[src/rtl/legv8_decode_stage_pkg.sv]
// rtl/legv8_decode_stage_pkg.sv - opcode prefixes, ALU op codes and control bundle type
package legv8_decode_stage_pkg;

  typedef enum logic [1:0] {
    ALU_ADD  = 2'b00,
    ALU_PASS = 2'b01,
    ALU_FUNC = 2'b10,
    ALU_MOVE = 2'b11
  } alu_op_t;

  localparam logic [4:0]  LINK_REG = 5'd30;

  localparam logic [5:0]  OP_B     = 6'b000101;
  localparam logic [5:0]  OP_BL    = 6'b100101;
  localparam logic [7:0]  OP_CBZ   = 8'b10110100;
  localparam logic [7:0]  OP_CBNZ  = 8'b10110101;
  localparam logic [10:0] OP_LDUR  = 11'b11111000010;
  localparam logic [10:0] OP_STUR  = 11'b11111000000;
  localparam logic [10:0] OP_ADD   = 11'b10001011000;
  localparam logic [10:0] OP_SUB   = 11'b11001011000;
  localparam logic [10:0] OP_AND   = 11'b10001010000;
  localparam logic [10:0] OP_ORR   = 11'b10101010000;
  localparam logic [10:0] OP_EOR   = 11'b11001010000;
  localparam logic [9:0]  OP_ADDI  = 10'b1001000100;
  localparam logic [9:0]  OP_SUBI  = 10'b1101000100;
  localparam logic [9:0]  OP_ANDI  = 10'b1001001000;
  localparam logic [9:0]  OP_ORRI  = 10'b1011001000;
  localparam logic [8:0]  OP_MOVZ  = 9'b110100101;
  localparam logic [8:0]  OP_MOVK  = 9'b111100101;

  typedef struct packed {
    logic    reg2loc;
    logic    uncond_branch;
    logic    branch;
    logic    branch_nz;
    logic    link;
    logic    mem_read;
    logic    mem_to_reg;
    logic    mem_write;
    logic    alu_src;
    logic    reg_write;
    logic    mov_keep;
    logic    illegal;
    alu_op_t alu_op;
  } ctrl_t;

endpackage

[src/rtl/legv8_decode_stage_if.sv]
// rtl/legv8_decode_stage_if.sv - fetch-side and execute-side handshake bundle
interface legv8_decode_stage_if #(parameter int DATA_WIDTH = 64);
  logic                  in_valid;
  logic                  in_ready;
  logic [31:0]           in_instr;
  logic [DATA_WIDTH-1:0] in_pc;
  logic                  out_valid;
  logic                  out_ready;
  logic [DATA_WIDTH-1:0] out_pc;
  logic [4:0]            register1;
  logic [4:0]            register2;
  logic [4:0]            write_register;
  logic [DATA_WIDTH-1:0] immediate;
  logic [1:0]            mov_shift;
  logic                  reg2loc, uncond_branch, branch, branch_nz, link;
  logic                  mem_read, mem_to_reg, mem_write, alu_src, reg_write;
  logic                  mov_keep, illegal;
  logic [1:0]            alu_op;

  modport master (
    output in_valid, in_instr, in_pc, out_ready,
    input  in_ready, out_valid, out_pc, register1, register2, write_register,
           immediate, mov_shift, reg2loc, uncond_branch, branch, branch_nz, link,
           mem_read, mem_to_reg, mem_write, alu_src, reg_write, mov_keep, illegal, alu_op
  );

  modport slave (
    input  in_valid, in_instr, in_pc, out_ready,
    output in_ready, out_valid, out_pc, register1, register2, write_register,
           immediate, mov_shift, reg2loc, uncond_branch, branch, branch_nz, link,
           mem_read, mem_to_reg, mem_write, alu_src, reg_write, mov_keep, illegal, alu_op
  );
endinterface

[src/rtl/legv8_decode_comb.sv]
// rtl/legv8_decode_comb.sv - combinational LEGv8 instruction to control/operand bundle
module legv8_decode_comb
  import legv8_decode_stage_pkg::*;
#(
  parameter int DATA_WIDTH = 64
) (
  input  logic [31:0]           instr,
  output ctrl_t                 ctrl,
  output logic [4:0]            register1,
  output logic [4:0]            register2,
  output logic [4:0]            write_register,
  output logic [DATA_WIDTH-1:0] immediate,
  output logic [1:0]            mov_shift
);

  logic [4:0] rd, rn, rm;
  assign rd = instr[4:0];
  assign rn = instr[9:5];
  assign rm = instr[20:16];

  // decode longest prefixes first; everything unlisted for an opcode stays zero
  always_comb begin
    ctrl           = '0;
    ctrl.alu_op    = ALU_ADD;
    register1      = '0;
    register2      = '0;
    write_register = '0;
    immediate      = '0;
    mov_shift      = '0;
    if (instr[31:21] == OP_LDUR) begin
      ctrl.mem_read   = 1'b1;
      ctrl.mem_to_reg = 1'b1;
      ctrl.reg_write  = 1'b1;
      ctrl.alu_src    = 1'b1;
      register1       = rn;
      write_register  = rd;
      immediate       = {{(DATA_WIDTH-9){instr[20]}}, instr[20:12]};
    end else if (instr[31:21] == OP_STUR) begin
      ctrl.mem_write  = 1'b1;
      ctrl.reg2loc    = 1'b1;
      ctrl.alu_src    = 1'b1;
      register1       = rn;
      register2       = rd;
      immediate       = {{(DATA_WIDTH-9){instr[20]}}, instr[20:12]};
    end else if (instr[31:21] inside {OP_ADD, OP_SUB, OP_AND, OP_ORR, OP_EOR}) begin
      ctrl.reg_write  = 1'b1;
      ctrl.alu_op     = ALU_FUNC;
      register1       = rn;
      register2       = rm;
      write_register  = rd;
    end else if (instr[31:22] inside {OP_ADDI, OP_SUBI, OP_ANDI, OP_ORRI}) begin
      ctrl.alu_src    = 1'b1;
      ctrl.reg_write  = 1'b1;
      ctrl.alu_op     = ALU_FUNC;
      register1       = rn;
      write_register  = rd;
      immediate       = {{(DATA_WIDTH-12){1'b0}}, instr[21:10]};
    end else if (instr[31:23] == OP_MOVZ || instr[31:23] == OP_MOVK) begin
      ctrl.reg_write  = 1'b1;
      ctrl.alu_src    = 1'b1;
      ctrl.alu_op     = ALU_MOVE;
      write_register  = rd;
      mov_shift       = instr[22:21];
      immediate       = {{(DATA_WIDTH-16){1'b0}}, instr[20:5]};
      if (instr[31:23] == OP_MOVK) begin
        ctrl.mov_keep = 1'b1;
        register1     = rd;
      end
    end else if (instr[31:24] == OP_CBZ || instr[31:24] == OP_CBNZ) begin
      ctrl.branch     = 1'b1;
      ctrl.branch_nz  = (instr[31:24] == OP_CBNZ);
      ctrl.reg2loc    = 1'b1;
      ctrl.alu_op     = ALU_PASS;
      register2       = rd;
      immediate       = {{(DATA_WIDTH-19){instr[23]}}, instr[23:5]};
    end else if (instr[31:26] == OP_B) begin
      ctrl.uncond_branch = 1'b1;
      immediate          = {{(DATA_WIDTH-26){instr[25]}}, instr[25:0]};
    end else if (instr[31:26] == OP_BL) begin
      ctrl.uncond_branch = 1'b1;
      ctrl.link          = 1'b1;
      ctrl.reg_write     = 1'b1;
      write_register     = LINK_REG;
      immediate          = {{(DATA_WIDTH-26){instr[25]}}, instr[25:0]};
    end else begin
      ctrl.illegal = 1'b1;
    end
  end

endmodule

[src/rtl/legv8_decode_stage.sv]
// rtl/legv8_decode_stage.sv - queued, registered LEGv8 decode stage with flush and backpressure
module legv8_decode_stage
  import legv8_decode_stage_pkg::*;
#(
  parameter int DATA_WIDTH = 64,
  parameter int FIFO_DEPTH = 2
) (
  input logic                  clk,
  input logic                  reset,
  input logic                  flush,
  legv8_decode_stage_if.slave  bus
);

  localparam int              PTR_W     = $clog2(FIFO_DEPTH);
  localparam logic [PTR_W:0]  DEPTH_CNT = (PTR_W+1)'(FIFO_DEPTH);

  logic [31:0]           q_instr [FIFO_DEPTH];
  logic [DATA_WIDTH-1:0] q_pc    [FIFO_DEPTH];
  logic [PTR_W-1:0]      wr_ptr, rd_ptr;
  logic [PTR_W:0]        count;
  logic                  push, pop;

  ctrl_t                 dec_ctrl, out_ctrl;
  logic [4:0]            dec_r1, dec_r2, dec_wr, out_r1, out_r2, out_wr;
  logic [DATA_WIDTH-1:0] dec_imm, out_imm, out_pc;
  logic [1:0]            dec_shift, out_shift;
  logic                  out_valid;

  // in_ready depends on queue occupancy only, never on out_ready
  assign bus.in_ready = (count < DEPTH_CNT);
  assign push = bus.in_valid & bus.in_ready;
  assign pop  = (count != '0) & (!out_valid | bus.out_ready);

  legv8_decode_comb #(.DATA_WIDTH(DATA_WIDTH)) u_dec (
    .instr          (q_instr[rd_ptr]),
    .ctrl           (dec_ctrl),
    .register1      (dec_r1),
    .register2      (dec_r2),
    .write_register (dec_wr),
    .immediate      (dec_imm),
    .mov_shift      (dec_shift)
  );

  // queue storage: writes land at the tail; contents beyond count are don't-care
  always_ff @(posedge clk) begin
    if (push && !flush && !reset) begin
      q_instr[wr_ptr] <= bus.in_instr;
      q_pc[wr_ptr]    <= bus.in_pc;
    end
  end

  // queue pointers and occupancy; flush and reset empty the queue and drop any in beat
  always_ff @(posedge clk) begin
    if (reset || flush) begin
      wr_ptr <= '0;
      rd_ptr <= '0;
      count  <= '0;
    end else begin
      if (push) wr_ptr <= wr_ptr + PTR_W'(1);
      if (pop)  rd_ptr <= rd_ptr + PTR_W'(1);
      case ({push, pop})
        2'b10:   count <= count + (PTR_W+1)'(1);
        2'b01:   count <= count - (PTR_W+1)'(1);
        default: count <= count;
      endcase
    end
  end

  // output register: loads the decoded head when empty or being consumed, holds under stall
  always_ff @(posedge clk) begin
    if (reset) begin
      out_valid <= 1'b0;
      out_ctrl  <= '0;
      out_r1    <= '0;
      out_r2    <= '0;
      out_wr    <= '0;
      out_imm   <= '0;
      out_shift <= '0;
      out_pc    <= '0;
    end else if (flush) begin
      out_valid <= 1'b0;
    end else if (pop) begin
      out_valid <= 1'b1;
      out_ctrl  <= dec_ctrl;
      out_r1    <= dec_r1;
      out_r2    <= dec_r2;
      out_wr    <= dec_wr;
      out_imm   <= dec_imm;
      out_shift <= dec_shift;
      out_pc    <= q_pc[rd_ptr];
    end else if (bus.out_ready) begin
      out_valid <= 1'b0;
    end
  end

  assign bus.out_valid      = out_valid;
  assign bus.out_pc         = out_pc;
  assign bus.register1      = out_r1;
  assign bus.register2      = out_r2;
  assign bus.write_register = out_wr;
  assign bus.immediate      = out_imm;
  assign bus.mov_shift      = out_shift;
  assign bus.reg2loc        = out_ctrl.reg2loc;
  assign bus.uncond_branch  = out_ctrl.uncond_branch;
  assign bus.branch         = out_ctrl.branch;
  assign bus.branch_nz      = out_ctrl.branch_nz;
  assign bus.link           = out_ctrl.link;
  assign bus.mem_read       = out_ctrl.mem_read;
  assign bus.mem_to_reg     = out_ctrl.mem_to_reg;
  assign bus.mem_write      = out_ctrl.mem_write;
  assign bus.alu_src        = out_ctrl.alu_src;
  assign bus.reg_write      = out_ctrl.reg_write;
  assign bus.mov_keep       = out_ctrl.mov_keep;
  assign bus.illegal        = out_ctrl.illegal;
  assign bus.alu_op         = out_ctrl.alu_op;

endmodule

[src/flat_wrapper.sv]
// flat-port wrapper written by rule: the top's interface ports become plain ports
module legv8_decode_stage_flat import legv8_decode_stage_pkg::*;
#(
  parameter int DATA_WIDTH = 64,
  parameter int FIFO_DEPTH = 2
)
  (clk, reset, flush, bus_in_valid, bus_in_instr, bus_in_pc, bus_out_ready, bus_in_ready, bus_out_valid, bus_out_pc, bus_register1, bus_register2, bus_write_register, bus_immediate, bus_mov_shift, bus_reg2loc, bus_uncond_branch, bus_branch, bus_branch_nz, bus_link, bus_mem_read, bus_mem_to_reg, bus_mem_write, bus_alu_src, bus_reg_write, bus_mov_keep, bus_illegal, bus_alu_op);
  legv8_decode_stage_if #(.DATA_WIDTH(DATA_WIDTH)) bus_i ();
  input logic clk;
  input logic reset;
  input logic flush;
  input wire logic [$bits(bus_i.in_valid)-1:0] bus_in_valid;
  input wire logic [$bits(bus_i.in_instr)-1:0] bus_in_instr;
  input wire logic [$bits(bus_i.in_pc)-1:0] bus_in_pc;
  input wire logic [$bits(bus_i.out_ready)-1:0] bus_out_ready;
  output wire logic [$bits(bus_i.in_ready)-1:0] bus_in_ready;
  output wire logic [$bits(bus_i.out_valid)-1:0] bus_out_valid;
  output wire logic [$bits(bus_i.out_pc)-1:0] bus_out_pc;
  output wire logic [$bits(bus_i.register1)-1:0] bus_register1;
  output wire logic [$bits(bus_i.register2)-1:0] bus_register2;
  output wire logic [$bits(bus_i.write_register)-1:0] bus_write_register;
  output wire logic [$bits(bus_i.immediate)-1:0] bus_immediate;
  output wire logic [$bits(bus_i.mov_shift)-1:0] bus_mov_shift;
  output wire logic [$bits(bus_i.reg2loc)-1:0] bus_reg2loc;
  output wire logic [$bits(bus_i.uncond_branch)-1:0] bus_uncond_branch;
  output wire logic [$bits(bus_i.branch)-1:0] bus_branch;
  output wire logic [$bits(bus_i.branch_nz)-1:0] bus_branch_nz;
  output wire logic [$bits(bus_i.link)-1:0] bus_link;
  output wire logic [$bits(bus_i.mem_read)-1:0] bus_mem_read;
  output wire logic [$bits(bus_i.mem_to_reg)-1:0] bus_mem_to_reg;
  output wire logic [$bits(bus_i.mem_write)-1:0] bus_mem_write;
  output wire logic [$bits(bus_i.alu_src)-1:0] bus_alu_src;
  output wire logic [$bits(bus_i.reg_write)-1:0] bus_reg_write;
  output wire logic [$bits(bus_i.mov_keep)-1:0] bus_mov_keep;
  output wire logic [$bits(bus_i.illegal)-1:0] bus_illegal;
  output wire logic [$bits(bus_i.alu_op)-1:0] bus_alu_op;
  assign bus_i.in_valid = bus_in_valid;
  assign bus_i.in_instr = bus_in_instr;
  assign bus_i.in_pc = bus_in_pc;
  assign bus_i.out_ready = bus_out_ready;
  assign bus_in_ready = bus_i.in_ready;
  assign bus_out_valid = bus_i.out_valid;
  assign bus_out_pc = bus_i.out_pc;
  assign bus_register1 = bus_i.register1;
  assign bus_register2 = bus_i.register2;
  assign bus_write_register = bus_i.write_register;
  assign bus_immediate = bus_i.immediate;
  assign bus_mov_shift = bus_i.mov_shift;
  assign bus_reg2loc = bus_i.reg2loc;
  assign bus_uncond_branch = bus_i.uncond_branch;
  assign bus_branch = bus_i.branch;
  assign bus_branch_nz = bus_i.branch_nz;
  assign bus_link = bus_i.link;
  assign bus_mem_read = bus_i.mem_read;
  assign bus_mem_to_reg = bus_i.mem_to_reg;
  assign bus_mem_write = bus_i.mem_write;
  assign bus_alu_src = bus_i.alu_src;
  assign bus_reg_write = bus_i.reg_write;
  assign bus_mov_keep = bus_i.mov_keep;
  assign bus_illegal = bus_i.illegal;
  assign bus_alu_op = bus_i.alu_op;
  legv8_decode_stage #(.DATA_WIDTH(DATA_WIDTH), .FIFO_DEPTH(FIFO_DEPTH)) u_core (.clk(clk), .reset(reset), .flush(flush), .bus(bus_i));
endmodule
[config.mk]
export PLATFORM = ihp-sg13g2
export DESIGN_NAME = legv8_decode_stage_flat
export DESIGN_NICKNAME = d
export VERILOG_FILES = /design/src/rtl/legv8_decode_stage_pkg.sv /design/src/rtl/legv8_decode_stage_if.sv /design/src/rtl/legv8_decode_comb.sv /design/src/rtl/legv8_decode_stage.sv /design/src/flat_wrapper.sv
export SDC_FILE = /design/constraint.sdc
export NUM_CORES = 1
export LEC_CHECK = 0
export ABC_AREA = 1
export BUFFER_PORTS_ARGS = -buffer_cell sg13g2_buf_4
export CORE_UTILIZATION = 55
export CTS_CLUSTER_DIAMETER = 100
export CTS_CLUSTER_SIZE = 4
export DETAILED_ROUTE_END_ITERATION = 16
export GPL_TIMING_DRIVEN = 0
export HOLD_SLACK_MARGIN = 0.03
export PLACE_DENSITY = 0.81
export SLEW_MARGIN = 5
export SYNTH_ARGS = -nofsm -noshare
export SYNTH_HDL_FRONTEND = slang
export SYNTH_HIERARCHICAL = 1
export SYNTH_SLANG_ARGS = --single-unit
[constraint.sdc]
create_clock -name clk -period 3.06 [get_ports clk]
set_input_delay 0.153 -clock clk [delete_from_list [all_inputs] [get_ports clk]]
set_output_delay 0.153 -clock clk [all_outputs]
set_load 0.05 [all_outputs]
[ihp-sg13g2_excerpts/config.mk]
# Excerpt of ihp-sg13g2/config.mk
# The design's config.mk overrides what is set with ?=.
export DONT_USE_CELLS += \
sg13g2_lgcp_1 \
sg13g2_sighold \
sg13g2_slgcp_1 \
sg13g2_dfrbp_2
export MIN_ROUTING_LAYER    ?= Metal2
export MAX_ROUTING_LAYER    ?= Metal5
[ihp-sg13g2_excerpts/tech.lef]
# Excerpt of ihp-sg13g2/lef/sg13g2_tech.lef
LAYER Metal1
  TYPE ROUTING ;
  DIRECTION HORIZONTAL ;
  PITCH 0.42 ;
  WIDTH 0.16 ;
END Metal1
LAYER Metal2
  TYPE ROUTING ;
  DIRECTION VERTICAL ;
  PITCH 0.48 ;
  WIDTH 0.20 ;
END Metal2
LAYER Metal3
  TYPE ROUTING ;
  DIRECTION HORIZONTAL ;
  PITCH 0.42 ;
  WIDTH 0.20 ;
END Metal3
LAYER Metal4
  TYPE ROUTING ;
  DIRECTION VERTICAL ;
  PITCH 0.48 ;
  WIDTH 0.20 ;
END Metal4
LAYER Metal5
  TYPE ROUTING ;
  DIRECTION HORIZONTAL ;
  PITCH 0.42 ;
  WIDTH 0.20 ;
END Metal5
# Excerpt of ihp-sg13g2/lef/sg13g2_stdcell.lef
SITE CoreSite
  CLASS CORE ;
  SIZE 0.48 BY 3.78 ;
END CoreSite
[ihp-sg13g2_excerpts/setRC.tcl]
# Excerpt of ihp-sg13g2/setRC.tcl
# kohm/um and pF/um, for estimates until the routed wires are extracted.
set_layer_rc -layer Metal2 -resistance 2.53519E-03 -capacitance 1.69121E-04
set_layer_rc -layer Metal3 -resistance 1.54329E-03 -capacitance 1.82832E-04
set_layer_rc -layer Metal4 -resistance 6.31424E-04 -capacitance 1.66454E-04
set_layer_rc -layer Metal5 -resistance 6.84051E-04 -capacitance 8.57431E-05
set_wire_rc -signal -resistance 2.07259E-03 -capacitance 1.73072E-04
set_wire_rc -clock -resistance 2.48603E-03 -capacitance 1.44812E-04
[ihp-sg13g2_excerpts/cells.lib]
/* Parts of the Liberty data used for synthesis and timing (excerpt, values as in the source).
   Cells: for some kinds of gate, the type with the most total area after synthesis (run 1). Some
   cells of the worst setup path after synthesis (run 1) are included. Some of that path's arcs have
   their delay table, in full. Where several tables fit an arc's edges, the slowest sets its delay;
   tables that set no delay on this path are left out. The other tables are samples, cut to their
   first index points. Everything else is left out. */
/* ihp-sg13g2/lib/sg13g2_stdcell_typ_1p20V_25C.lib */
library (sg13g2_stdcell_typ_1p20V_25C) {
  delay_model : table_lookup;
  capacitive_load_unit (1,pf);
  leakage_power_unit : "1pW";
  time_unit : "1ns";
  voltage_unit : "1V";
  nom_temperature : 25;
  nom_voltage : 1.2;
  operating_conditions (sg13g2_stdcell_typ_1p20V_25C) {
    process : 1;
    temperature : 25;
    voltage : 1.2;
  }
  power_lut_template (POWER_7x7ds1) {
    variable_1 : input_transition_time;
    variable_2 : total_output_net_capacitance;
  }
  lu_table_template (TIMING_DELAY_7x7ds1) {
    variable_1 : input_net_transition;
    variable_2 : total_output_net_capacitance;
  }
  power_lut_template (passive_POWER_7x1ds1) {
    variable_1 : input_transition_time;
  }
  cell (sg13g2_buf_2) {
    area : 9.072;
    pin (X) {
      direction : "output";
      function : "A";
      timing () {
        related_pin : "A";
        timing_sense : positive_unate;
        timing_type : combinational;
        cell_fall (TIMING_DELAY_7x7ds1) {
          index_1 ("0.0186, 0.0966, 0.174, 0.3294, 0.6408, 1.263, 2.5074");
          index_2 ("0.001, 0.0468, 0.078, 0.1296, 0.216, 0.36, 0.6");
          values ( \
            "0.0610477, 0.122568, 0.157706, 0.215185, 0.311077, 0.470558, 0.736255", \
            "0.0973287, 0.160149, 0.195372, 0.252816, 0.348678, 0.508213, 0.773823", \
            "0.121182, 0.185907, 0.221283, 0.278717, 0.374545, 0.533945, 0.799671", \
            "0.154834, 0.224317, 0.259635, 0.317004, 0.4127, 0.572011, 0.837483", \
            "0.200369, 0.278554, 0.314848, 0.371552, 0.466412, 0.625818, 0.890958", \
            "0.25536, 0.348347, 0.386094, 0.442896, 0.537948, 0.696205, 0.961124", \
            "0.323575, 0.436744, 0.478766, 0.539276, 0.635419, 0.794093, 1.05872" \
          );
        }
      }
    }
    pin (A) {
      direction : "input";
      capacitance : 0.00261926;
    }
  }
  cell (sg13g2_dfrbpq_1) {
    area : 48.9888;
    cell_leakage_power : 510.516;
    pin (Q) {
      direction : "output";
      function : "IQ";
    }
    pin (CLK) {
      direction : "input";
      capacitance : 0.00276968;
      internal_power () {
        rise_power (passive_POWER_7x1ds1) {
          index_1 ("0.0186, 0.0966, 0.174");
          values ( \
            "0.0110468, 0.0106605, 0.0106869" \
          );
        }
      }
    }
    pin (D) {
      direction : "input";
      capacitance : 0.00141962;
    }
    pin (RESET_B) {
      direction : "input";
      capacitance : 0.00508666;
    }
    ff (IQ,IQN) {
      clear : "RESET_B'";
      clocked_on : "CLK";
      next_state : "D";
    }
  }
  cell (sg13g2_inv_1) {
    area : 5.4432;
    cell_leakage_power : 63.0032;
    pin (Y) {
      direction : "output";
      function : "!(A)";
    }
    pin (A) {
      direction : "input";
      capacitance : 0.00286745;
    }
  }
  cell (sg13g2_mux2_1) {
    area : 18.144;
    pin (X) {
      direction : "output";
      function : "(!S*A0)+(S*A1)";
      timing () {
        related_pin : "S";
        timing_sense : negative_unate;
        timing_type : combinational;
        when : "(A0 * !A1)";
        cell_fall (TIMING_DELAY_7x7ds1) {
          index_1 ("0.0186, 0.0966, 0.174, 0.3294, 0.6408, 1.263, 2.5074");
          index_2 ("0.001, 0.0234, 0.039, 0.0648, 0.108, 0.18, 0.3");
          values ( \
            "0.138607, 0.204684, 0.240811, 0.299048, 0.395457, 0.555442, 0.821987", \
            "0.171992, 0.237997, 0.274246, 0.332492, 0.428918, 0.58914, 0.855724", \
            "0.193266, 0.259153, 0.295551, 0.353757, 0.450214, 0.610351, 0.876965", \
            "0.223782, 0.289763, 0.326061, 0.384371, 0.480781, 0.640974, 0.90745", \
            "0.268417, 0.334422, 0.370815, 0.429111, 0.525507, 0.685743, 0.952196", \
            "0.330238, 0.396961, 0.433315, 0.491585, 0.588106, 0.748273, 1.01484", \
            "0.412935, 0.481315, 0.517845, 0.576458, 0.672935, 0.833431, 1.0999" \
          );
        }
      }
    }
    pin (A0) {
      direction : "input";
      capacitance : 0.00278055;
    }
    pin (A1) {
      direction : "input";
      capacitance : 0.00288461;
    }
    pin (S) {
      direction : "input";
      capacitance : 0.00505031;
    }
  }
  cell (sg13g2_nand2_1) {
    area : 7.2576;
    cell_leakage_power : 81.2456;
    pin (Y) {
      direction : "output";
      function : "!(A*B)";
      internal_power () {
        related_pin : "B";
        rise_power (POWER_7x7ds1) {
          index_1 ("0.0186, 0.0966, 0.174");
          index_2 ("0.001, 0.0234");
          values ( \
            "0.00191815, 0.00206323", \
            "0.00176814, 0.00192937", \
            "0.00188254, 0.00186873" \
          );
        }
      }
    }
    pin (A) {
      direction : "input";
      capacitance : 0.00288593;
    }
    pin (B) {
      direction : "input";
      capacitance : 0.00297812;
    }
  }
  cell (sg13g2_nor2_1) {
    area : 7.2576;
    pin (Y) {
      direction : "output";
      function : "!(A+B)";
      timing () {
        related_pin : "B";
        timing_sense : negative_unate;
        timing_type : combinational;
        cell_rise (TIMING_DELAY_7x7ds1) {
          index_1 ("0.0186, 0.0966, 0.174, 0.3294, 0.6408, 1.263, 2.5074");
          index_2 ("0.001, 0.0234, 0.039, 0.0648, 0.108, 0.18, 0.3");
          values ( \
            "0.0354437, 0.167884, 0.257977, 0.406183, 0.654438, 1.06774, 1.75696", \
            "0.0583183, 0.203188, 0.293381, 0.442158, 0.690831, 1.10461, 1.79402", \
            "0.0706742, 0.236449, 0.327929, 0.476635, 0.725244, 1.14, 1.82824", \
            "0.0875366, 0.294866, 0.395804, 0.54924, 0.798443, 1.21217, 1.90141", \
            "0.110238, 0.382659, 0.507416, 0.682432, 0.944948, 1.36212, 2.05097", \
            "0.139966, 0.503209, 0.664244, 0.885028, 1.19355, 1.64636, 2.34522", \
            "0.178398, 0.659607, 0.878351, 1.16965, 1.5666, 2.11326, 2.89652" \
          );
        }
      }
    }
    pin (A) {
      direction : "input";
      capacitance : 0.00304068;
    }
    pin (B) {
      direction : "input";
      capacitance : 0.00291906;
    }
  }
  cell (sg13g2_o21ai_1) {
    area : 9.072;
    cell_leakage_power : 126.64;
    pin (Y) {
      direction : "output";
      function : "!((A1+A2)*B1)";
    }
    pin (A1) {
      direction : "input";
      capacitance : 0.00337155;
    }
    pin (A2) {
      direction : "input";
      capacitance : 0.0033406;
    }
    pin (B1) {
      direction : "input";
      capacitance : 0.00320963;
    }
  }
}
# Cells and area after synthesis (run 1), for the excerpt's cell types
[synth_cell_usage]
columns = ["cell_type", "n", "area_um2"]
rows = [
  ["dfrbpq_1", 357, 17489.0],
  ["nand2_1", 560, 4064.3],
  ["o21ai_1", 208, 1887.0],
  ["inv_1", 284, 1545.9],
  ["nor2_1", 212, 1538.6],
  ["mux2_1", 32, 580.6],
  ["buf_2", 33, 299.4],
  ["other types (22)", 512, 5490.3],
  ["all cells", 2198, 32895.0],
]

# Slew, load and delay along the worst setup path after synthesis (run 1)
# Ideal clock, no wire load.
[synth_path_start]
path_type = "register to register"
launch_clk_at_ns = 0.0000
[synth_arcs]
columns = ["cell_type", "arc", "edges", "input_slew_ns", "output_load_pF", "cell_delay_ns", "out_arrival_ns"]
rows = [
  ["dfrbpq_1", "CLK to Q", "rise to rise", 0.0000, 0.0023, 0.1511, 0.1511],
  ["buf_1", "A to X", "rise to rise", 0.0221, 0.0174, 0.0994, 0.2505],
  ["buf_1", "A to X", "rise to rise", 0.0801, 0.0510, 0.2190, 0.4695],
  ["mux2_1", "S to X", "rise to fall", 0.2150, 0.0175, 0.2498, 0.7193],
  ["nor3_1", "A to Y", "fall to rise", 0.0759, 0.0057, 0.1374, 0.8567],
  ["nand2_2", "A to Y", "rise to fall", 0.1137, 0.0253, 0.1185, 0.9752],
  ["buf_2", "A to X", "fall to fall", 0.0984, 0.0309, 0.1390, 1.1142],
  ["o21ai_1", "A2 to Y", "fall to rise", 0.0605, 0.0900, 0.6938, 1.8079],
  ["buf_1", "A to X", "rise to rise", 0.8960, 0.0029, 0.2007, 2.0086],
  ["inv_1", "A to Y", "rise to fall", 0.0500, 0.0029, 0.0332, 2.0418],
  ["nand3_1", "B to Y", "fall to rise", 0.0218, 0.0029, 0.0362, 2.0780],
  ["nand2_1", "A to Y", "rise to fall", 0.0391, 0.0028, 0.0443, 2.1223],
  ["nor2_1", "B to Y", "fall to rise", 0.0425, 0.0014, 0.0449, 2.1673],
]
[synth_capture]
arrival_time_ns = 2.1673
required_ns = 2.9392
setup_slack_ns = 0.7720

==> impl_results.md, run 1 <==
- Status: finished with violations
- Failing checks: fanout limit
- Iteration count of the initial detailed-routing pass: 5
- Die area: 78200 µm²
- Starting Density: 0.558
- Reg area: 17500 µm²
- Average wire per standard cell: 25.6 µm
- Pre-CTS setup slack: 283 ps
- Synth area leader: dfrbpq_1
- Worst reg2reg setup slack: 210 ps
- Largest net degree at the start of global routing: 17
- Placeable Area: 59000 µm²
- Area of the multi-input gates: 11500 µm²
- TritonCTS clock tree: done
- CP max FO: 8
- Worst Skew: 9.09 ps
- Hold path cells: 5
- Slew HR: 0.766
- Antenna Cells: 0
- CTS Root Cell: buf_8
- Synth Cell Area: 32900 µm²
- Port Buf Inserts: 261
- Tot Pwr: 16.0 mW
- # Taps: 0
- Worst skew pair latency: 410 ps
- Max Cap Viol: 0
- CP Launch Type: flip-flop
- Largest family of logic cells by synthesized area: simple AND/OR/NAND/NOR gates
- Nets: 3259
- Layout area overhead: 42.9%
- Max-fanout violation count: 1
- Reg with most FFs: u_core/q_pc
- Setup Viol. Count Final: 0
- Tcrit/Tclk final: 0.930
- DP Cell Count: 2948
- Via count of the first global-routing pass: 17200
- HP Class: input pin to flip-flop
- Warnings from Yosys: 5
- Vias/cell: 5.36
- Post-synth top cells: nand2_1, dfrbpq_1, inv_1
- Clock sinks: 357
- Worst Path Arrival: 3130 ps
- Hold Startpoint: reset
- Final HPWL DP: 58900 µm
- Gpl congestion: 0.504
- CTS resizes: 0
- Pwr dens: 340 nW/µm²
- Simple-gate area share of the yosys netlist: 0.251
- Hold Path Sink: u_core/bus.out_pc[13]$_SDFFE_PP0P_
- #FFs+latches synth: 357
- WS Path Type: flip-flop to flip-flop
- Worst Slack Setup Final: 213 ps
- Die width: 280 µm
- Vias post-DR: 17000
- F_max: 351 MHz
- Seq/Total Area, Yosys: 0.532
- Mean area per synthesized cell: 15.0 µm²
- Fin crit period: 2850 ps
- Gr ovfl total: 0
- Cts bufs inserted: 107
- Compound-Gate Fraction of Synth Area: 0.0806
- Yosys top cell area share: 0.532
- Distinct cells, synth: 29
- Global-route wire length before repair: 124000 µm
- Initial antenna violation count: 0
- Gate Count Post-Synth: 2198
- Share of cells above drive strength 1: 0.161
- Count leader, synth: nand2_1
- Max reg flops: 128
- DRT iter0 DRCs: 1151
- Reg2Reg Capture Point: u_core/bus.immediate[55]$_SDFFE_PP0P_
- Clock buffer depth: 3
- Total GRT Usage: 0.136
- Max VDD drop: 7080 µV
- Slew Viols, Final: 0
- Row cnt: 64
- R2R cell count: 19
- Post-CTS setup buffers: 0
- Fill cell count: 2207
- Leakage: 1210 nW
- Clock transition at the registers of the reported paths: 20 ps
- DRC viols: 0
- H-Tree Depth: 4
- Finished Layout Cells: 3164
- Top_reg_cell synth: dfrbpq_1
- Synth area leaders: dfrbpq_1, nand2_1, o21ai_1
- Crit. End Element: flip-flop
- IO Count: 262
- Die Y: 280 µm
- Routed Antenna Nets: 0
- Worst-Margin Slew: 587 ps
- RSZ-0062 raised after global routing: no
- Final Hold Fails: 0
- Xor and xnor area share after synthesis: 0.000441
- WP data required: 3340 ps
- Setup TNS: 0 ps
- Multiplexer area fraction after synthesis: 0.0177
- Final WL: 81000 µm
==> worst max path at each step <==
stage | from | endpoint | slack (ps) | depth (start not counted)
2_1_floorplan | flip-flop | u_core/bus.immediate[26]$_SDFFE_PP0P_ | 770 | 12
3_3_place_gp | flip-flop | u_core/bus.immediate[39]$_SDFFE_PP0P_ | -60 | 13
3_5_place_dp | flip-flop | u_core/bus.immediate[55]$_SDFFE_PP0P_ | 280 | 19
4_1_cts | flip-flop | u_core/bus.immediate[55]$_SDFFE_PP0P_ | 270 | 19
5_1_grt | flip-flop | u_core/bus.immediate[55]$_SDFFE_PP0P_ | 30 | 19
6_report | flip-flop | u_core/bus.immediate[55]$_SDFFE_PP0P_ | 210 | 19
==> through the flow <==
stage / hold WS [ps] / cell area (µm²) / util
floorplan: 265 / 35500 / -
global placement: 275 / 39300 / 0.666
detailed placement: 278 / 40200 / 0.682
CTS: 94.8 / 47000 / 0.797
global route: 115 / 47000 / 0.797
finish: 163 / 47000 / 0.797
==> critical path, stage by stage, from the launching register on <==
cell	delay [ps]
dfrbpq_1	160
buf_1	180
buf_1	160
buf_1	240
mux2_1	310
nor2_2	100
inv_1	50
nor2_2	60
nand3_1	190
nor2_2	220
a21oi_2	140
o21ai_1	140
buf_1	160
buf_1	140
buf_1	160
buf_1	100
inv_1	40
nand3_1	50
nand2_1	60
nor2_1	50
==> routing by layer <==
metal | GRT usage | wire length (µm) | up-vias
Metal1 | - | - | 8622
Metal3 | 0.205 | 33900 | 686
Metal5 | 0 | 55 | -
Metal4 | 0.0118 | 4950 | 11
Metal2 | 0.341 | 42100 | 7650
==> area by class of cell <==
| cell class | count | area share |
|---|---|---|
| Tie cell | 357 | 0.0551 |
| Clock buffer | 113 | 0.109 |
| Buffer | 168 | 0.0492 |
| Multi-Input combinational cell | 1381 | 0.244 |
| Timing Repair Buffer | 495 | 0.136 |
| Sequential cell | 357 | 0.372 |
| Inverter | 291 | 0.0341 |
| Clock inverter | 2 | 0.000270 |
==> report_power, final <==
part / internal, mW / total, mW / switching [mW]
logic: 0.624 / 1.47 / 0.844
registers: 7.06 / 7.26 / 0.198
clock network: 5.31 / 7.26 / 1.95
==> layout by cell type, fill, tap and decap left out, types with 2 or more instances in the layout <==
| cell type | instances |
|---|---|
| tiehi | 357 |
| a22oi_1 | 3 |
| mux2_1 | 32 |
| inv_1 | 285 |
| nor3_1 | 2 |
| buf_4 | 284 |
| dlygate4sd3_1 | 101 |
| dfrbpq_1 | 357 |
| nor4_1 | 2 |
| o21ai_1 | 208 |
| buf_16 | 115 |
| nor2b_1 | 135 |
| nor2_1 | 212 |
| buf_1 | 196 |
| nand2_1 | 560 |
| a21oi_1 | 79 |
| nand3_1 | 123 |
| inv_2 | 7 |
| nand2_2 | 8 |
| nor2_2 | 10 |
| buf_2 | 33 |
| buf_8 | 47 |
==> cell families after synthesis <==
| group | count (synthesis) |
|---|---|
| XOR/XNOR | 1 |
| buffers and inverters | 459 |
| AO/OA/AOI/OAI | 291 |
| flip-flops | 357 |
| AND/OR/NAND/NOR | 1057 |
| other | 1 |
| multiplexers | 32 |
==> timing repair <==
item                                   CTS  global route
hold buffers                           101             0
endpoints found under the hold margin  197             0
setup endpoints to repair                0             0
Note: power is estimated with default switching activity, not from simulation.
==> run 2, diff against run 1 <==
--- a/config.mk
+++ b/config.mk
@@ -5,7 +5,6 @@
 export SDC_FILE = /design/constraint.sdc
 export NUM_CORES = 1
 export LEC_CHECK = 0
-export ABC_AREA = 1
 export BUFFER_PORTS_ARGS = -buffer_cell sg13g2_buf_4
 export CORE_UTILIZATION = 55
 export CTS_CLUSTER_DIAMETER = 100
@@ -13,7 +12,7 @@
 export DETAILED_ROUTE_END_ITERATION = 16
 export GPL_TIMING_DRIVEN = 0
 export HOLD_SLACK_MARGIN = 0.03
-export PLACE_DENSITY = 0.81
+export PLACE_DENSITY = 0.82
 export SLEW_MARGIN = 5
 export SYNTH_ARGS = -nofsm -noshare
 export SYNTH_HDL_FRONTEND = slang
==> run 2 against run 1 <==
Against the previous run: utilization rose by 1.9 points; critical path type unchanged; sequential share of layout area rose by 2.5 points; clock skew rose by 4.4 ps; the run still ends with fanout limit unresolved; hold slack got worse by 100 ps; critical path depth fell by 3; die area fell by 7.0%.
==> impl_results.md, run 2 <==
- Reg with most FFs: u_core/q_pc
- Worst skew pair latency: 410 ps
- Row cnt: 61
- Total GRT Usage: 0.131
- Pwr dens: 361 nW/µm²
- Clock sinks: 357
- Synth area leaders: dfrbpq_1, mux2_1, nand2_1
- Gpl congestion: 0.523
- Tot Pwr: 15.9 mW
- Nets: 2448
- Post-layout util: 0.815
- Vias/cell: 5.66
- Worst reg2reg setup slack: 290 ps
- Clock buffer depth: 3
- Via count of the first global-routing pass: 13600
- Port Buf Inserts: 260
- Routed Antenna Nets: 0
- Synth area leader: dfrbpq_1
- Slew Viols, Final: 0
- H-Tree Depth: 4
- CP max FO: 8
- Largest net degree at the start of global routing: 17
- Worst-Margin Slew: 484 ps
- Placeable Area: 54000 µm²
- Tcrit/Tclk final: 0.904
- Crit. End Element: flip-flop
- Max reg flops: 128
- Iteration count of the initial detailed-routing pass: 5
- Global-route wire length before repair: 109000 µm
- Finished Layout Cells: 2353
- Hold WS: 62.3 ps
- Status: finished with violations
- Distinct cells, synth: 34
- Starting Density: 0.561
- IO Count: 262
- Initial antenna violation count: 0
- Layout area overhead: 45.4%
- Most frequent cells in the layout: dfrbpq_1, tiehi, mux2_1, buf_4, nand2_1
- Vias post-DR: 13300
- Share of cells above drive strength 1: 0.196
- CTS Root Cell: buf_8
- Average wire per standard cell: 31.4 µm
- Die Y: 270 µm
- CP Launch Type: flip-flop
- Max-fanout violation count: 1
- Max Cap Viol: 0
- WP data required: 3320 ps
- Worst Path Arrival: 3030 ps
- Gr ovfl total: 0
- Leakage: 1100 nW
- Final Hold Fails: 0
- Setup TNS: 0 ps
- # Taps: 0
- Mean area per synthesized cell: 21.2 µm²
- Worst Skew: 13.5 ps
- Fin crit period: 2770 ps
- WS Path Type: flip-flop to flip-flop
- Synth Cell Area: 30300 µm²
- Antenna Cells: 0
- DP Cell Count: 2141
- Count leader, synth: dfrbpq_1
- DRC viols: 0
- F_max: 361 MHz
- HP Class: input pin to flip-flop
- Die area: 72700 µm²
- Die width: 270 µm
- Post-synth top cells: dfrbpq_1, mux2_1, nand2_1
- Max VDD drop: 5170 µV
- Top_reg_cell synth: dfrbpq_1
- TritonCTS clock tree: done
- RSZ-0062 raised after global routing: no
- Fill cell count: 1791
- #FFs+latches synth: 357
- Cts bufs inserted: 107
- DRT iter0 DRCs: 892
- Warnings from Yosys: 5
- Setup Viol. Count Final: 0
- Final HPWL DP: 51500 µm
- Seq/Total Area, Yosys: 0.578
- Clock transition at the registers of the reported paths: 20 ps
- Failing checks: fanout limit
- Yosys top cell area share: 0.578
- Slew HR: 0.807
- Final WL: 73800 µm
- Gate Count Post-Synth: 1431
## run 2: worst max-delay path: stages (launching register included)
cell	delay, ps
dfrbpq_1	170
buf_1	200
buf_4	210
mux2_1	240
nand2b_1	180
nor3_2	150
buf_8	110
buf_1	170
buf_2	140
buf_1	160
a21o_2	210
buf_1	150
buf_1	150
buf_1	170
buf_1	100
nand2_1	50
a21oi_1	80
## run 2: per-layer routing
metal	vias up	GRT usage	part of all wire	routed length, µm
Metal1	6622	-	-	-
Metal2	6199	0.350	0.56	41100
Metal4	4	0.00608	0.048	3550
Metal3	495	0.186	0.39	29100
Metal5	-	0	0.00043	32
## run 2: final timing paths
path | to | startpoint | depth (start not counted)
setup / recovery | u_core/bus.immediate[48]$_SDFFE_PP0P_ | flip-flop | 16
hold / removal | u_core/bus.out_pc[18]$_SDFFE_PP0P_ | reset | 3
setup reg to reg | u_core/bus.immediate[48]$_SDFFE_PP0P_ | flip-flop | 16
hold reg to reg | u_core/bus.register1[2]$_SDFFE_PP0P_ | u_core/bus.register1[2]$_SDFFE_PP0P_ | 2
## run 2: cell families after synthesis
kind of cell	share of synthesized area
simple gates	0.127
xor+xnor	0.000959
other cells	0.000240
buf+inv	0.0736
flops	0.578
compound gates	0.0477
mux	0.173
## run 2: cell type report
cell class / count / area [µm²] / area share
flip-flops and latches: 357 / 17500 / 0.397
plain buffers: 138 / 2160 / 0.0491
clock inverters: 2 / 12.7 / 0.000288
repair buffers: 452 / 6050 / 0.137
multi-input cells: 923 / 10600 / 0.240
tie cells: 357 / 2590 / 0.0588
inverters: 11 / 59.9 / 0.00136
clock buffers: 113 / 5100 / 0.116
## run 2: stage by stage
stage               setup slack, ps  cell area (µm²)
finish                          293            44000
global route                   12.4            44000
CTS                            61.2            44000
detailed placement             -148            37300
global placement                406            36600
floorplan                      1070            32900
## run 2: where the power goes
group | switching, mW | internal [mW]
logic | 0.601 | 0.695
registers | 0.231 | 7.07
clock network | 1.97 | 5.31
total | 2.81 | 13.1
## run 2: repair_timing
| action | CTS | global route |
|---|---|---|
| setup buffers | 0 | 2 |
| pin swaps | 0 | 1 |
| hold endpoints to repair | 193 | 0 |
| cloned | 0 | 0 |
| hold buffers | 97 | 0 |
| resized for setup | 2 | 2 |
| setup endpoints to repair | 21 | 20 |
==> run 3, diff against run 2 <==
--- a/config.mk
+++ b/config.mk
@@ -6,13 +6,13 @@
 export NUM_CORES = 1
 export LEC_CHECK = 0
 export BUFFER_PORTS_ARGS = -buffer_cell sg13g2_buf_4
-export CORE_UTILIZATION = 55
+export CORE_UTILIZATION = 58
 export CTS_CLUSTER_DIAMETER = 100
 export CTS_CLUSTER_SIZE = 4
 export DETAILED_ROUTE_END_ITERATION = 16
 export GPL_TIMING_DRIVEN = 0
 export HOLD_SLACK_MARGIN = 0.03
-export PLACE_DENSITY = 0.82
+export PLACE_DENSITY = 0.86
 export SLEW_MARGIN = 5
 export SYNTH_ARGS = -nofsm -noshare
 export SYNTH_HDL_FRONTEND = slang
==> constraint.sdc (replaced) <==
create_clock -name clk -period 2.96 [get_ports clk]
set_input_delay 0.148 -clock clk [delete_from_list [all_inputs] [get_ports clk]]
set_output_delay 0.148 -clock clk [all_outputs]
set_load 0.05 [all_outputs]
==> run 3 against run 2 <==
Against the previous run: power rose by 3.8%; first-iteration DRC count rose by 18%; global-route usage rose by 1.8 points; largest cell class unchanged; cell area barely moved; hold slack improved by 12 ps; die area fell by 4.5%; setup slack got worse by 110 ps; clock-buffer cell count did not move; via count rose by 5.8%; critical endpoint is now u_core/bus.immediate[59]$_SDFFE_PP0P_; clock power rose by 3.6%; non-clock buffer count fell by 1; the run still ends with fanout limit unresolved; sequential power rose by 3.7%.
==> impl_results.md, run 3 (synthesized netlist as in run 2, its figures left out) <==
- Status: finished with violations
- Failing checks: fanout limit
- Fill cell count: 1497
- Max-fanout violation count: 1
- # Taps: 0
- Via count of the first global-routing pass: 14100
- Cts bufs inserted: 107
- Port Buf Inserts: 260
- RSZ-0062 raised after global routing: no
- Row cnt: 60
- Layout area overhead: 45.4%
- Internal: 13.5 mW
- Setup Viol. Count Final: 0
- Fin area: 44000 µm²
- Largest delay contributor family on the critical path: buffers and inverters
- Global-route wire length before repair: 116000 µm
- Fin crit period: 2780 ps
- Pwr dens: 374 nW/µm²
- Antenna Cells: 0
- Die area: 69400 µm²
- CP max FO: 8
- Worst Path Arrival: 3040 ps
- HP Class: input pin to flip-flop
- Clock buffer depth: 3
- WP data required: 3220 ps
- Critical path buffers and inverters: 9
- CP most frequent cell: buf_1
- Worst Skew: 10.3 ps
- Routed Antenna Nets: 0
- Reg power frac: 0.459
- Crit. End Element: flip-flop
- Reg with most FFs: u_core/q_pc
- Combinational power share: 0.083
- Largest net degree at the start of global routing: 17
- Final HPWL DP: 51300 µm
- Die width: 263 µm
- DRT iter0 DRCs: 1051
- Share of cells above drive strength 1: 0.196
- Critical path cell sequence: buf_1 -> buf_2 -> mux2_1 -> nand2b_1 -> nor3_2 -> buf_8 -> buf_1 -> buf_2 -> buf_1 -> a21o_1 -> buf_1 -> buf_1 -> buf_1 -> nand2_1 -> a21oi_1
- Gpl congestion: 0.544
- Die Y: 263 µm
- CP Launch Type: flip-flop
- Nets: 2447
- Leakage: 973 nW
- Average wire per standard cell: 33.9 µm
- Final Hold Fails: 0
- Most frequent cells in the layout: tiehi, dfrbpq_1, mux2_1, buf_4, nand2_1
- Vias/cell: 5.99
- Slew HR: 0.784
- Commonest non-fill, non-tap cell in the layout: tiehi
- TritonCTS clock tree: done
- F_max: 360 MHz
- Max Cap Viol: 0
- Placed cell areas: 37300 µm²
- NetSw: 2.96 mW
- Gr ovfl total: 0
- Clock transition at the registers of the reported paths: 20 ps
- Total GRT Usage: 0.149
- Switching share of total power: 0.180
- Worst-Margin Slew: 542 ps
- Starting Density: 0.586
- Initial antenna violation count: 0
- Clock sinks: 357
- Clock Power Share: 0.458
- Final WL: 79700 µm
- Slowest CP cell: dfrbpq_2
- Max VDD drop: 11900 µV
- Tcrit/Tclk final: 0.939
- CTS Root Cell: buf_8
- Placeable Area: 51700 µm²
- H-Tree Depth: 4
- Slew Viols, Final: 0
- Post-CTS setup buffers: 0
- Iteration count of the initial detailed-routing pass: 5
- Crit-path max cell delay: 240 ps
- Max reg flops: 128
- Worst skew pair latency: 410 ps
- Tot Pwr: 16.5 mW
- WS Path Type: flip-flop to flip-flop
- Hold WS: 74.1 ps
- Vias post-DR: 14100
- Reg area: 17500 µm²
- Area of the multi-input gates: 10600 µm²
- IO Count: 262
- DRC viols: 0
-- run 3: cell types whose count changed in the layout (fill, tap and decap cells not counted), sizes merged --
cell,change
buf,-1
-- run 3: final timing paths --
kind / startpoint / to / slack (ps) / cells after the start
worst min-delay path: reset / u_core/bus.out_pc[18]$_SDFFE_PP0P_ / 70 / 3
worst min register to register: u_core/bus.immediate[13]$_SDFFE_PP0P_ / u_core/bus.immediate[13]$_SDFFE_PP0P_ / 300 / 2
worst max-delay path: flip-flop / u_core/bus.immediate[59]$_SDFFE_PP0P_ / 180 / 15
worst max register to register: flip-flop / u_core/bus.immediate[59]$_SDFFE_PP0P_ / 180 / 15
-- run 3: repair_timing --
| action | in CTS | in global routing |
|---|---|---|
| cloned | 0 | 0 |
| hold endpoints to repair | 193 | 0 |
| resized for setup | 2 | 2 |
| hold buffers | 97 | 0 |
| endpoints found under the setup margin | 27 | 27 |
-- run 3: routing by layer --
layer / share of wire / wire (µm) / track usage
Metal5: 0.00084 / 67 / 0
Metal4: 0.071 / 5650 / 0.0161
Metal3: 0.37 / 29700 / 0.195
Metal2: 0.56 / 44300 / 0.409
-- run 3: per-stage QoR --
stage           util  worst slack, ps  TNS [ps]  cells
3_5_place_dp   0.722             -123      -485   2142
4_1_cts        0.851             25.8         0   2353
2_1_floorplan      -              972         0   1787
3_3_place_gp   0.708              297         0   2047
6_report       0.851              180         0   2352
5_1_grt        0.851            0.676         0   2352
-- run 3: cell type report --
cell class | count | share of cell area
buffer | 138 | 0.0491
clock buffer | 113 | 0.116
clock inverter | 2 | 0.000288
inverter | 11 | 0.00136
multi-input combinational | 923 | 0.240
sequential | 357 | 0.397
tie | 357 | 0.0589
timing repair buffer | 451 | 0.137
-- run 3: worst register-to-register path, stage by stage (launching register included) --
cell and delay, ps:
dfrbpq_2 240, buf_1 140, buf_2 180, mux2_1 240, nand2b_1 180, nor3_2 160, buf_8 110, buf_1 170
buf_2 140, buf_1 170, a21o_1 170, buf_1 210, buf_1 200, buf_1 100, nand2_1 70, a21oi_1 130
-- run 3: power groups by stage --
stage	clock network (mW)	logic, mW	registers, mW
after floorplan	0	0.782	7.55
after global placement	0	1.13	7.53
after detailed placement	0	1.19	7.57
after CTS	7.47	1.31	7.54
after global routing	7.75	1.46	7.60
final	7.55	1.37	7.57
